<file path="src/rtl/core_pipe_pkg.sv">
// Shared definitions for the ctriscv5 pipeline stage registers.
// Occupancy encodings and default widths used by stages to size their payloads.
package core_pipe_pkg;

  localparam logic [1:0] OCC_EMPTY = 2'd0;
  localparam logic [1:0] OCC_ONE   = 2'd1;
  localparam logic [1:0] OCC_TWO   = 2'd2;

  localparam int unsigned XLEN      = 32;
  localparam int unsigned CSR_IDX_W = 12;

endpackage

</file>
<file path="src/rtl/pipe_slot.sv">
// One pipeline slot: valid flag, payload and sideband with load / invalidate / hold control.
// Priority: cpurst > ld > inv > hold.
module pipe_slot #(
  parameter int unsigned DATA_W   = 64,
  parameter int unsigned KEEP_W   = 32,
  parameter int unsigned CLR_DATA = 1
) (
  input  logic              clk,
  input  logic              cpurst,
  input  logic              ld,
  input  logic              inv,
  input  logic              keep_ld,
  input  logic              in_valid,
  input  logic [DATA_W-1:0] in_data,
  input  logic [KEEP_W-1:0] in_keep,
  output logic              valid,
  output logic [DATA_W-1:0] data,
  output logic [KEEP_W-1:0] keep
);

  logic              valid_q;
  logic [DATA_W-1:0] data_q;
  logic [KEEP_W-1:0] keep_q;

  always_ff @(posedge clk) begin
    if (cpurst) begin
      valid_q <= 1'b0;
      data_q  <= '0;
      keep_q  <= '0;
    end else if (ld) begin
      valid_q <= in_valid;
      data_q  <= ((CLR_DATA != 0) && !in_valid) ? '0 : in_data;
      keep_q  <= in_keep;
    end else if (inv) begin
      valid_q <= 1'b0;
      if (CLR_DATA != 0) data_q <= '0;
      if (keep_ld) keep_q <= in_keep;
    end
  end

  assign valid = valid_q;
  assign data  = data_q;
  assign keep  = keep_q;

endmodule

</file>
<file path="src/rtl/pipe_stage_reg.sv">
// Generic pipeline boundary register with valid/ready, bubble, flush, optional skid slot
// and a saturating downstream-stall counter.
module pipe_stage_reg
  import core_pipe_pkg::*;
#(
  parameter int unsigned DATA_W   = 64,
  parameter int unsigned KEEP_W   = 32,
  parameter int unsigned SKID     = 0,
  parameter int unsigned CLR_DATA = 1,
  parameter int unsigned CNT_W    = 16
) (
  input  logic              clk,
  input  logic              cpurst,
  input  logic              up_valid,
  output logic              up_ready,
  input  logic [DATA_W-1:0] up_data,
  input  logic [KEEP_W-1:0] up_keep,
  output logic              dn_valid,
  input  logic              dn_ready,
  output logic [DATA_W-1:0] dn_data,
  output logic [KEEP_W-1:0] dn_keep,
  input  logic              bubble,
  input  logic              flush,
  output logic [1:0]        occ,
  output logic [CNT_W-1:0]  stall_cnt,
  input  logic              stall_cnt_clr
);

  logic              adv;
  logic              xfer;
  logic              main_ld;
  logic              main_inv;
  logic              main_keep_ld;
  logic              main_from_skid;
  logic              main_in_valid;
  logic [DATA_W-1:0] main_in_data;
  logic [KEEP_W-1:0] main_in_keep;
  logic              skid_ld;
  logic              skid_inv;
  logic              skid_valid;
  logic [DATA_W-1:0] skid_data;
  logic [KEEP_W-1:0] skid_keep;
  logic [CNT_W-1:0]  stall_cnt_q;

  assign adv  = !dn_valid || dn_ready;
  assign xfer = up_valid && up_ready;

  // With a skid slot, up_ready derives from a flop only, never from dn_ready.
  if (SKID != 0) begin : g_rdy_skid
    assign up_ready = !skid_valid && !bubble && !cpurst;
  end else begin : g_rdy_direct
    assign up_ready = adv && !bubble && !cpurst;
  end

  always_comb begin
    main_ld        = 1'b0;
    main_inv       = 1'b0;
    main_keep_ld   = 1'b0;
    main_from_skid = 1'b0;
    skid_ld        = 1'b0;
    skid_inv       = 1'b0;
    if (flush) begin
      main_inv     = 1'b1;
      main_keep_ld = adv;
      skid_inv     = 1'b1;
    end else if ((SKID != 0) && skid_valid) begin
      // A held skid entry drains ahead of any bubble.
      if (dn_ready) begin
        main_ld        = 1'b1;
        main_from_skid = 1'b1;
        skid_inv       = 1'b1;
      end
    end else if (bubble) begin
      if (adv) begin
        main_inv     = 1'b1;
        main_keep_ld = 1'b1;
      end
    end else if (SKID == 0) begin
      main_ld = adv;
    end else begin
      if (xfer && adv) begin
        main_ld = 1'b1;
      end else if (xfer) begin
        skid_ld = 1'b1;
      end else if (adv) begin
        main_inv = 1'b1;
      end
    end
  end

  assign main_in_valid = main_from_skid ? skid_valid : up_valid;
  assign main_in_data  = main_from_skid ? skid_data  : up_data;
  assign main_in_keep  = main_from_skid ? skid_keep  : up_keep;

  pipe_slot #(
    .DATA_W   (DATA_W),
    .KEEP_W   (KEEP_W),
    .CLR_DATA (CLR_DATA)
  ) u_main (
    .clk      (clk),
    .cpurst   (cpurst),
    .ld       (main_ld),
    .inv      (main_inv),
    .keep_ld  (main_keep_ld),
    .in_valid (main_in_valid),
    .in_data  (main_in_data),
    .in_keep  (main_in_keep),
    .valid    (dn_valid),
    .data     (dn_data),
    .keep     (dn_keep)
  );

  if (SKID != 0) begin : g_skid
    pipe_slot #(
      .DATA_W   (DATA_W),
      .KEEP_W   (KEEP_W),
      .CLR_DATA (CLR_DATA)
    ) u_skid (
      .clk      (clk),
      .cpurst   (cpurst),
      .ld       (skid_ld),
      .inv      (skid_inv),
      .keep_ld  (1'b0),
      .in_valid (up_valid),
      .in_data  (up_data),
      .in_keep  (up_keep),
      .valid    (skid_valid),
      .data     (skid_data),
      .keep     (skid_keep)
    );
  end else begin : g_no_skid
    logic unused_skid_ctrl;
    assign unused_skid_ctrl = skid_ld | skid_inv;
    assign skid_valid = 1'b0;
    assign skid_data  = '0;
    assign skid_keep  = '0;
  end

  always_comb begin
    occ = OCC_EMPTY;
    if (dn_valid && skid_valid) begin
      occ = OCC_TWO;
    end else if (dn_valid || skid_valid) begin
      occ = OCC_ONE;
    end
  end

  always_ff @(posedge clk) begin
    if (cpurst || stall_cnt_clr) begin
      stall_cnt_q <= '0;
    end else if (dn_valid && !dn_ready && (stall_cnt_q != '1)) begin
      stall_cnt_q <= stall_cnt_q + {{(CNT_W-1){1'b0}}, 1'b1};
    end
  end

  assign stall_cnt = stall_cnt_q;

endmodule

</file>
<file path="config.mk">
export PLATFORM = asap7
export DESIGN_NAME = pipe_stage_reg
export DESIGN_NICKNAME = d
export VERILOG_FILES = /design/src/rtl/core_pipe_pkg.sv /design/src/rtl/pipe_slot.sv /design/src/rtl/pipe_stage_reg.sv
export SDC_FILE = /design/constraint.sdc
export NUM_CORES = 1
export LEC_CHECK = 0
export BUFFER_PORTS_ARGS = -buffer_cell BUFx2_ASAP7_75t_R
export CAP_MARGIN = 20
export CORE_ASPECT_RATIO = 1.25
export CORE_MARGIN = 1
export CORE_UTILIZATION = 45
export CORNER = BC
export CTS_BUF_LIST = BUFx4_ASAP7_75t_R BUFx8_ASAP7_75t_R BUFx16f_ASAP7_75t_R
export DETAILED_ROUTE_END_ITERATION = 8
export PLACE_DENSITY = 0.75
export SLEW_MARGIN = 20
export SYNTH_ARGS = -nofsm -noshare
export SYNTH_HDL_FRONTEND = slang
export SYNTH_SLANG_ARGS = --single-unit
export TNS_END_PERCENT = 10
</file>
<file path="constraint.sdc">
# times in ps, capacitances in fF
create_clock -name clk -period 220 [get_ports clk]
set_input_delay 11 -clock clk [delete_from_list [all_inputs] [get_ports clk]]
set_output_delay 11 -clock clk [all_outputs]
set_load 5 [all_outputs]
</file>
==> flow_metrics.env, run 1 <==
export IMPL_synth_simple_area_share=0.1813
export IMPL_drc=0
export IMPL_grt_pass1_wl_microns=2951
export IMPL_syn_inst=528
export IMPL_finalNonFillerCells=1222
export IMPL_cts_buffer_depth=2
export IMPL_drtPass1Iterations=4
export IMPL_numCtsBuffers=17
export IMPL_clk_pin_slew_ps=11
export IMPL_synth_compound_area_share=0.2006
export IMPL_required_ps=286
export IMPL_die_area_sq_um=203.0
export IMPL_m3WireLength_microns=1322
export IMPL_maxSlewViolCount=0
export IMPL_die_w_microns=12.95
export IMPL_drt_iter0_markers=152
export IMPL_fin_nets=1212
export IMPL_fin_crit_sh=1.000
export IMPL_synthArstFlopShare=0
export IMPL_pin_count=219
export IMPL_powerDensity_mw_per_mm2=20870
export IMPL_synth_top_area_frac=0.4890
export IMPL_r2r_setup_slack_ps=-0.09
export IMPL_status="finished, violations left"
export IMPL_violations="setup timing"
export IMPL_area_growth_pct=77.33
export IMPL_tritoncts="done"
export IMPL_m4WireLength_microns=328
export IMPL_antennaDiodeCount=0
export IMPL_p_leak_nw=78.95
export IMPL_synth_xor_area_share=0.004760
export IMPL_via_count=7722
export IMPL_yosysWarnings=1
export IMPL_finalHoldViolCount=0
export IMPL_wl_m2_microns=748
export IMPL_max_freq_ghz=4.544
export IMPL_grt_max_degree=66
export IMPL_synth_fa_ha_area_frac=0
export IMPL_critPathArrivalTime_ps=286
export IMPL_placed_cells=817
export IMPL_finalPower_mw=2.494
export IMPL_seq_area_sq_um=32.97
export IMPL_start_kind="flip-flop"
export IMPL_drt_wirelength_per_cell_microns=2.083
export IMPL_initial_utilization=0.4576
export IMPL_ys_types=26
export IMPL_cts_root_buf="BUFx4"
export IMPL_skew_ps=6.460
export IMPL_syn_cell_area_sq_um=67.39
export IMPL_dominantRegCellSynth="DFFHQNx1"
export IMPL_place_congestion=0.5802
export IMPL_drive_above_1_share=0.6979
export IMPL_place_ws_ps=19.68
export IMPL_clock_sinks=113
export IMPL_rsz0062_at_grt="true"
export IMPL_slew_headroom=0.6454
export IMPL_setup_viol=1
export IMPL_timing_final_ws_setup_ps=-0.08510
export IMPL_period_needed_ps=220.1
export IMPL_yosysMostFrequentCell="INVx1"
export IMPL_worst_slew_pin_slew_ps=113.5
export IMPL_portBuffers=217
export IMPL_ant_nets=0
export IMPL_multi_input_area_sq_um=26.20
export IMPL_critPathKind="flip-flop to flip-flop"
export IMPL_nFillCells=484
export IMPL_rows=50
export IMPL_crit_path_end_kind="flip-flop"
export IMPL_synth_fp_nets=631
export IMPL_maxCapViolations=0
export IMPL_drt_vias_per_instance=6.319
export IMPL_grt_pass1_vias=6267
export IMPL_synth_comb_area_leader="compound AO/OA/AOI/OAI gates"
export IMPL_dpl_hpwl_microns=1156
export IMPL_fin_tns_setup_ps=-0.08510
export IMPL_wl_microns=2545
export IMPL_clock_latency_ps=77
export IMPL_hold_class="input port to flip-flop"
export IMPL_finish_utilization=0.8115
export IMPL_synth_largest_area_cell="DFFHQNx1"
export IMPL_h_tree_depth=4
export IMPL_syn_area_per_cell_sq_um=0.1276
export IMPL_die_height_microns=15.68
export IMPL_synth_seq_cells=113
export IMPL_ys_seq_area_frac=0.4890
export IMPL_yosys_top_cells_area="DFFHQNx1 (49%), AO32x1 (11%), AND2x2 (8.7%), INVx1 (7.7%), OA211x2 (6.1%)"
export IMPL_critPathMaxFanout=32
export IMPL_ir_drop_v=0.01181
export IMPL_synth_common_cells="INVx1 (119), DFFHQNx1 (113), AND2x2 (67), AO32x1 (64), BUFx2 (41)"
export IMPL_core_area_sq_um=147.3
export IMPL_grtUsageTotal=0.1108
export IMPL_gr_total_overflow=0
## cells by family after synthesis
group / Yosys count
xor gates and xnor gates: 2
buffers and inverters: 161
DFF: 113
other: 1
AOI/OAI and AO/OA: 115
and+or+nand+nor: 136
## placed cells by master (no fill, tap or decap), types with 2 or more instances in the layout
master,Yosys,final
INVx1,119,118
AOI211x1,2,2
OR4x1,8,8
AOI21x1,3,3
OR3x1,5,5
AO21x1,2,2
OAI21x1,6,6
INVx5,0,2
NOR2x1,6,5
OR2x2,38,37
INVx3,0,4
BUFx3,0,12
BUFx6f,1,2
XNOR2x2,2,2
DFFHQNx1,113,112
BUFx16f,0,20
BUFx4,0,4
AND2x2,67,67
AND3x1,5,5
INVx2,0,3
BUFx2,41,587
AO32x1,64,64
OA211x2,35,35
OR5x1,3,3
## sequential cells by signal, indices dropped and copies added (netlist names)
name,count
u_main.data,64
u_main.keep,32
stall_cnt,16
u_main.valid,1
## per-layer routing
metal,vias up,share of wire,GRT usage
M1,2915,-,-
M2,3898,0.29,0.2276
M3,751,0.52,0.2242
M4,156,0.13,0.04895
M5,2,0.057,0.04075
M6,0,0,0
M7,-,0,0
## critical path, stage by stage (launching register included)
cell and delay [ps]:
DFFHQNx2 47, BUFx6f 16, OR2x6 17, AND4x1 29
BUFx4 38, AO32x1 29, BUFx2 15, AND2x2 14
## final timing paths
check / from / end / cells after the start
max: u_main.valid$_SDFFE_PP0P_ / u_main.data[21]$_SDFFE_PP0P_ / 7
min: dn_ready / u_main.data[57]$_SDFFE_PP0P_ / 5
max reg2reg: u_main.valid$_SDFFE_PP0P_ / u_main.data[21]$_SDFFE_PP0P_ / 7
min reg2reg: stall_cnt[1]$_SDFFE_PP0P_ / stall_cnt[1]$_SDFFE_PP0P_ / 1
## timing repair
| item | 4_1_cts | 5_1_grt |
|---|---|---|
| setup buffers | 1 | 0 |
| gates cloned | 0 | 1 |
| resized for setup | 3 | 5 |
| endpoints found under the hold margin | 113 | 100 |
| endpoints found under the setup margin | 1 | 49 |
| pin swaps | 0 | 7 |
| hold buffers | 173 | 198 |
## power by group
part	total (mW)	switching, mW	internal (mW)
Clock	1.34	0.425	0.914
Sequential	0.806	0.00725	0.798
Combinational	0.349	0.150	0.199
Total	2.49	0.582	1.91
## per-stage QoR
stage / hold slack [ps] / instance area [sq um]
2_1_floorplan: 5.734 / 67.39
4_1_cts: -39.84 / 104.7
5_1_grt: 2.110 / 119.5
3_3_place_gp: 26.18 / 84.46
3_5_place_dp: 26.30 / 84.46
6_report: 3.029 / 119.5
## layout make-up
class	count	area share
timing repair buffer	604	0.3741
sequential	113	0.2759
multi-input combinational	253	0.2193
clock buffer	23	0.05625
inverter	119	0.04368
tap	100	0.02440
clock inverter	9	0.006101
tie	1	0.0003660
No activity file was read; power rests on OpenSTA's default activity.
==> run 2, diff against run 1 <==
--- a/config.mk
+++ b/config.mk
@@ -14,7 +14,7 @@
 export CTS_BUF_LIST = BUFx4_ASAP7_75t_R BUFx8_ASAP7_75t_R BUFx16f_ASAP7_75t_R
 export DETAILED_ROUTE_END_ITERATION = 8
 export PLACE_DENSITY = 0.75
-export SLEW_MARGIN = 20
+export SLEW_MARGIN = 5
 export SYNTH_ARGS = -nofsm -noshare
 export SYNTH_HDL_FRONTEND = slang
 export SYNTH_SLANG_ARGS = --single-unit
==> constraint.sdc (replaced) <==
# times in ps, capacitances in fF
create_clock -name clk -period 210 [get_ports clk]
set_input_delay 10.5 -clock clk [delete_from_list [all_inputs] [get_ports clk]]
set_output_delay 10.5 -clock clk [all_outputs]
set_load 5 [all_outputs]
==> flow_metrics.env, run 2 (synthesis results as in run 1) <==
export IMPL_status="complete, no violations"
export IMPL_hold_class="input port to flip-flop"
export IMPL_final_common_cell="BUFx2"
export IMPL_drive_above_1_share=0.7003
export IMPL_placed_cell_area_sq_um=84.81
export IMPL_finish_utilization=0.8131
export IMPL_hp_start="dn_ready"
export IMPL_hold_path_depth=6
export IMPL_holdWs_ps=2.363
export IMPL_clock_sinks=113
export IMPL_antennaDiodeCount=0
export IMPL_numCtsBuffers=17
export IMPL_place_congestion=0.5627
export IMPL_period_needed_ps=207.9
export IMPL_wl_microns=2555
export IMPL_setup_viol=0
export IMPL_finalPower_mw=2.484
export IMPL_h_tree_depth=4
export IMPL_cts_buffer_depth=2
export IMPL_critPathMaxFanout=4
export IMPL_maxCapViolations=0
export IMPL_fin_nets=1222
export IMPL_powerDensity_mw_per_mm2=20740
export IMPL_nFillCells=483
export IMPL_ir_drop_v=0.01214
export IMPL_crit_path_end_kind="flip-flop"
export IMPL_die_height_microns=15.68
export IMPL_dpl_hpwl_microns=1165
export IMPL_tritoncts="done"
export IMPL_finalHoldViolCount=0
export IMPL_startpoint="u_main.valid$_SDFFE_PP0P_"
export IMPL_cts_root_buf="BUFx4"
export IMPL_holdPathEnd="stall_cnt[1]$_SDFFE_PP0P_"
export IMPL_grtUsageTotal=0.1152
export IMPL_r2r_end="stall_cnt[14]$_SDFFE_PP0P_"
export IMPL_largest_reg_flops=64
export IMPL_r2r_start="u_main.valid$_SDFFE_PP0P_"
export IMPL_grt_pass1_wl_microns=3050
export IMPL_slew_headroom=0.6529
export IMPL_drtPass1Iterations=4
export IMPL_via_count=7896
export IMPL_worst_slew_pin_slew_ps=111.1
export IMPL_max_freq_ghz=4.809
export IMPL_final_cell_area_sq_um=119.7
export IMPL_critPathArrivalTime_ps=274
export IMPL_rows=50
export IMPL_die_area_sq_um=203.0
export IMPL_pin_count=219
export IMPL_fin_crit_sh=0.9902
export IMPL_rsz0062_at_grt="true"
export IMPL_maxSlewViolCount=0
export IMPL_grt_max_degree=66
export IMPL_ant_nets=0
export IMPL_clk_pin_slew_ps=10
export IMPL_clock_latency_ps=79
export IMPL_required_ps=276
export IMPL_mostFrequentLayoutCells="BUFx2 (588), INVx1 (118), DFFHQNx1 (112)"
export IMPL_critPathKind="flip-flop to flip-flop"
export IMPL_skew_ps=7.128
export IMPL_drt_vias_per_instance=6.414
export IMPL_portBuffers=217
export IMPL_area_growth_pct=77.67
export IMPL_r2r_setup_slack_ps=2
export IMPL_die_w_microns=12.95
export IMPL_drt_wirelength_per_cell_microns=2.076
export IMPL_gr_total_overflow=0
export IMPL_initial_utilization=0.4576
export IMPL_drc=0
export IMPL_start_kind="flip-flop"
export IMPL_drt_iter0_markers=141
export IMPL_worstRegToRegCells=6
export IMPL_p_leak_nw=78.26
export IMPL_core_area_sq_um=147.3
export IMPL_grt_pass1_vias=6479
## run 2: changes by cell type in the layout (fill, tap and decap cells not counted)
cell | previous run | this run
BUFx4 | 4 | 3
BUFx8 | 0 | 5
BUFx3 | 12 | 19
INVx6 | 1 | 0
INVx2 | 3 | 5
BUFx16f | 20 | 17
BUFx12f | 1 | 0
BUFx2 | 587 | 588
## run 2: worst max path at each step
stage	to	slack, ps	depth (start not counted)
2_1_floorplan	stall_cnt[11]$_SDFFE_PP0P_	9	5
3_3_place_gp	stall_cnt[14]$_SDFFE_PP0P_	12	5
3_5_place_dp	u_main.data[11]$_SDFFE_PP0P_	8	5
4_1_cts	up_ready	2	5
5_1_grt	up_ready	-5	5
6_report	stall_cnt[14]$_SDFFE_PP0P_	2	6
## run 2: metrics by stage
stage / cells / setup slack, ps / TNS, ps
finish: 1231 / 2.066 / 0
global route: 1231 / -5.037 / -7.034
CTS: 1031 / 2.479 / 0
detailed placement: 821 / 7.535 / 0
global placement: 821 / 12.07 / 0
floorplan: 528 / 9.487 / 0
## run 2: worst max-delay path, cell delays in order (launching register included)
cell      delay, ps
DFFHQNx2         47
BUFx6f           17
OR4x1            28
OR4x1            31
OR5x1            37
XNOR2x2          22
AND2x2           14
## run 2: final cells by class
type / instances / area (sq um) / share of cell area
multi-input combinational: 253 / 26.20 / 0.2188
timing repair buffer: 614 / 45.80 / 0.3825
clock buffer: 21 / 5.861 / 0.04895
tie: 1 / 0.04374 / 0.0003653
sequential: 113 / 32.97 / 0.2753
clock inverter: 10 / 0.7290 / 0.006089
inverter: 119 / 5.220 / 0.04359
tap: 100 / 2.916 / 0.02435
## run 2: what timing repair did
action	4_1_cts	5_1_grt
gates cloned	2	1
resized for setup	5	4
pin swaps	1	5
endpoints found under the setup margin	1	42
hold endpoints to repair	113	89
hold buffers	174	198
setup buffers	3	1
## run 2: per-layer routing
layer | wire [microns] | GRT usage | part of all wire | vias up
M3 | 1340 | 0.2459 | 0.52 | 819
M5 | 111 | 0.03596 | 0.043 | 0
M4 | 360 | 0.04677 | 0.14 | 127
M1 | - | - | - | 2934
M7 | 0 | 0 | 0 | -
M2 | 743 | 0.2306 | 0.29 | 4016
M6 | 0 | 0 | 0 | 0
## run 2: report_power, final
part / switching, mW / total [mW] / internal, mW / leakage, nW
clock: 0.420 / 1.26 / 0.839 / 6.32
sequential: 0.00754 / 0.844 / 0.837 / 18.5
combinational: 0.161 / 0.381 / 0.220 / 53.5
==> run 3, diff against run 2 <==
==> constraint.sdc (replaced) <==
# times in ps, capacitances in fF
create_clock -name clk -period 210 [get_ports clk]
set_input_delay 31.5 -clock clk [delete_from_list [all_inputs] [get_ports clk]]
set_output_delay 31.5 -clock clk [all_outputs]
set_load 5 [all_outputs]
==> flow_metrics.env, run 3 (synthesis results as in run 1) <==
export IMPL_die_area_sq_um=203.0
export IMPL_critPathKind="flip-flop to flip-flop"
export IMPL_gr_total_overflow=0
export IMPL_start_kind="flip-flop"
export IMPL_period_needed_ps=207.2
export IMPL_final_cell_area_sq_um=104.7
export IMPL_mostFrequentLayoutCells="BUFx2 (388), INVx1 (118), DFFHQNx1 (112)"
export IMPL_setup_viol=0
export IMPL_clock_sinks=113
export IMPL_pin_count=219
export IMPL_ant_nets=0
export IMPL_critPathMaxFanout=4
export IMPL_required_ps=277
export IMPL_die_height_microns=15.68
export IMPL_wl_microns=1994
export IMPL_maxSlewViolCount=0
export IMPL_via_count=6624
export IMPL_clk_pin_slew_ps=10
export IMPL_max_freq_ghz=4.826
export IMPL_slew_headroom=0.6621
export IMPL_dpl_hpwl_microns=1188
export IMPL_seq_area_sq_um=32.97
export IMPL_grt_pass1_wl_microns=3111
export IMPL_place_ws_ps=10.82
export IMPL_cts_root_buf="BUFx4"
export IMPL_status="complete, no violations"
export IMPL_placed_cell_area_sq_um=85.07
export IMPL_drtPass1Iterations=4
export IMPL_drt_iter0_markers=115
export IMPL_timing_final_ws_setup_ps=2.771
export IMPL_nFillCells=617
export IMPL_multi_input_area_sq_um=26.11
export IMPL_rsz0062_at_grt="true"
export IMPL_drt_wirelength_per_cell_microns=1.936
export IMPL_holdWs_ps=2.461
export IMPL_initial_utilization=0.4576
export IMPL_critPathArrivalTime_ps=274
export IMPL_drc=0
export IMPL_grt_max_degree=65
export IMPL_maxCapViolations=0
export IMPL_tritoncts="done"
export IMPL_worst_slew_pin_slew_ps=108.1
export IMPL_p_leak_nw=68.57
export IMPL_portBuffers=217
export IMPL_fin_crit_sh=0.9868
export IMPL_wl_m2_microns=613
export IMPL_antennaDiodeCount=0
export IMPL_numCtsBuffers=17
export IMPL_skew_ps=5.239
export IMPL_placed_cells=824
export IMPL_final_common_cell="BUFx2"
export IMPL_powerDensity_mw_per_mm2=23190
export IMPL_h_tree_depth=4
export IMPL_finalNonFillerCells=1030
export IMPL_fin_tns_setup_ps=0
export IMPL_r2r_setup_slack_ps=3
export IMPL_largest_reg_flops=64
export IMPL_drt_vias_per_instance=6.431
export IMPL_ir_drop_v=0.01423
export IMPL_rows=50
export IMPL_core_area_sq_um=147.3
export IMPL_area_growth_pct=55.43
export IMPL_die_w_microns=12.95
export IMPL_m3WireLength_microns=996
export IMPL_grtUsageTotal=0.1193
export IMPL_crit_path_end_kind="flip-flop"
export IMPL_m4WireLength_microns=273
export IMPL_maxUsedRoutingLayer="M5"
export IMPL_clock_latency_ps=77
export IMPL_drive_above_1_share=0.6355
export IMPL_hold_class="input port to flip-flop"
export IMPL_place_congestion=0.5557
export IMPL_fin_nets=1020
export IMPL_finalHoldViolCount=0
export IMPL_cts_buffer_depth=2
export IMPL_grt_pass1_vias=6618
==> run 3: cell types whose count changed in the layout (fill, tap and decap cells not counted), sizes merged <==
cell	delta
BUF	-200
INV	-1
==> run 3: path summary, 6_finish.rpt <==
| check | cells past startpoint | start | end |
|---|---|---|---|
| max reg2reg | 6 | u_main.valid$_SDFFE_PP0P_ | stall_cnt[14]$_SDFFE_PP0P_ |
| max | 6 | u_main.valid$_SDFFE_PP0P_ | stall_cnt[14]$_SDFFE_PP0P_ |
| min | 5 | stall_cnt_clr | stall_cnt[15]$_SDFFE_PP0P_ |
| min reg2reg | 1 | stall_cnt[15]$_SDFFE_PP0P_ | stall_cnt[15]$_SDFFE_PP0P_ |
==> run 3: timing repair <==
item,4_1_cts,5_1_grt
pin swaps,1,1
setup buffers,2,0
setup endpoints to repair,1,2
hold endpoints to repair,108,4
resized for setup,2,0
hold buffers,168,4
==> run 3: area by class of cell <==
class / count / area share
tie: 1 / 0.0004176
multi-input combinational: 253 / 0.2493
clock inverter: 9 / 0.006125
timing repair buffer: 412 / 0.2918
inverter: 119 / 0.04983
clock buffer: 23 / 0.05999
tap: 100 / 0.02784
sequential: 113 / 0.3147
==> run 3: worst max-delay path, cell delays in order (launching register included) <==
cell	delay (ps)
DFFHQNx2	46
BUFx3	19
OR4x1	28
OR4x1	29
OR5x1	37
XNOR2x2	22
AND2x2	14
==> run 3: routing by layer <==
metal  global-route usage  up-vias
M1                      -     2531
M2                 0.2242     3406
M3                 0.2546      562
M4                0.05589      125
M5                0.04555        0
M6                      0        0
M7                      0        -
==> run 3: per-stage QoR <==
stage               power, mW  utilization
finish                  2.429       0.7113
global route            2.482       0.7113
CTS                     2.432       0.7093
detailed placement      1.077       0.5777
global placement        1.075       0.5777
floorplan               1.002            -
==> run 3: power by group <==
part           internal (mW)  switching, mW  total [mW]
Clock                  0.888          0.409        1.30
Combinational          0.155          0.133       0.288
Sequential             0.837        0.00685       0.844
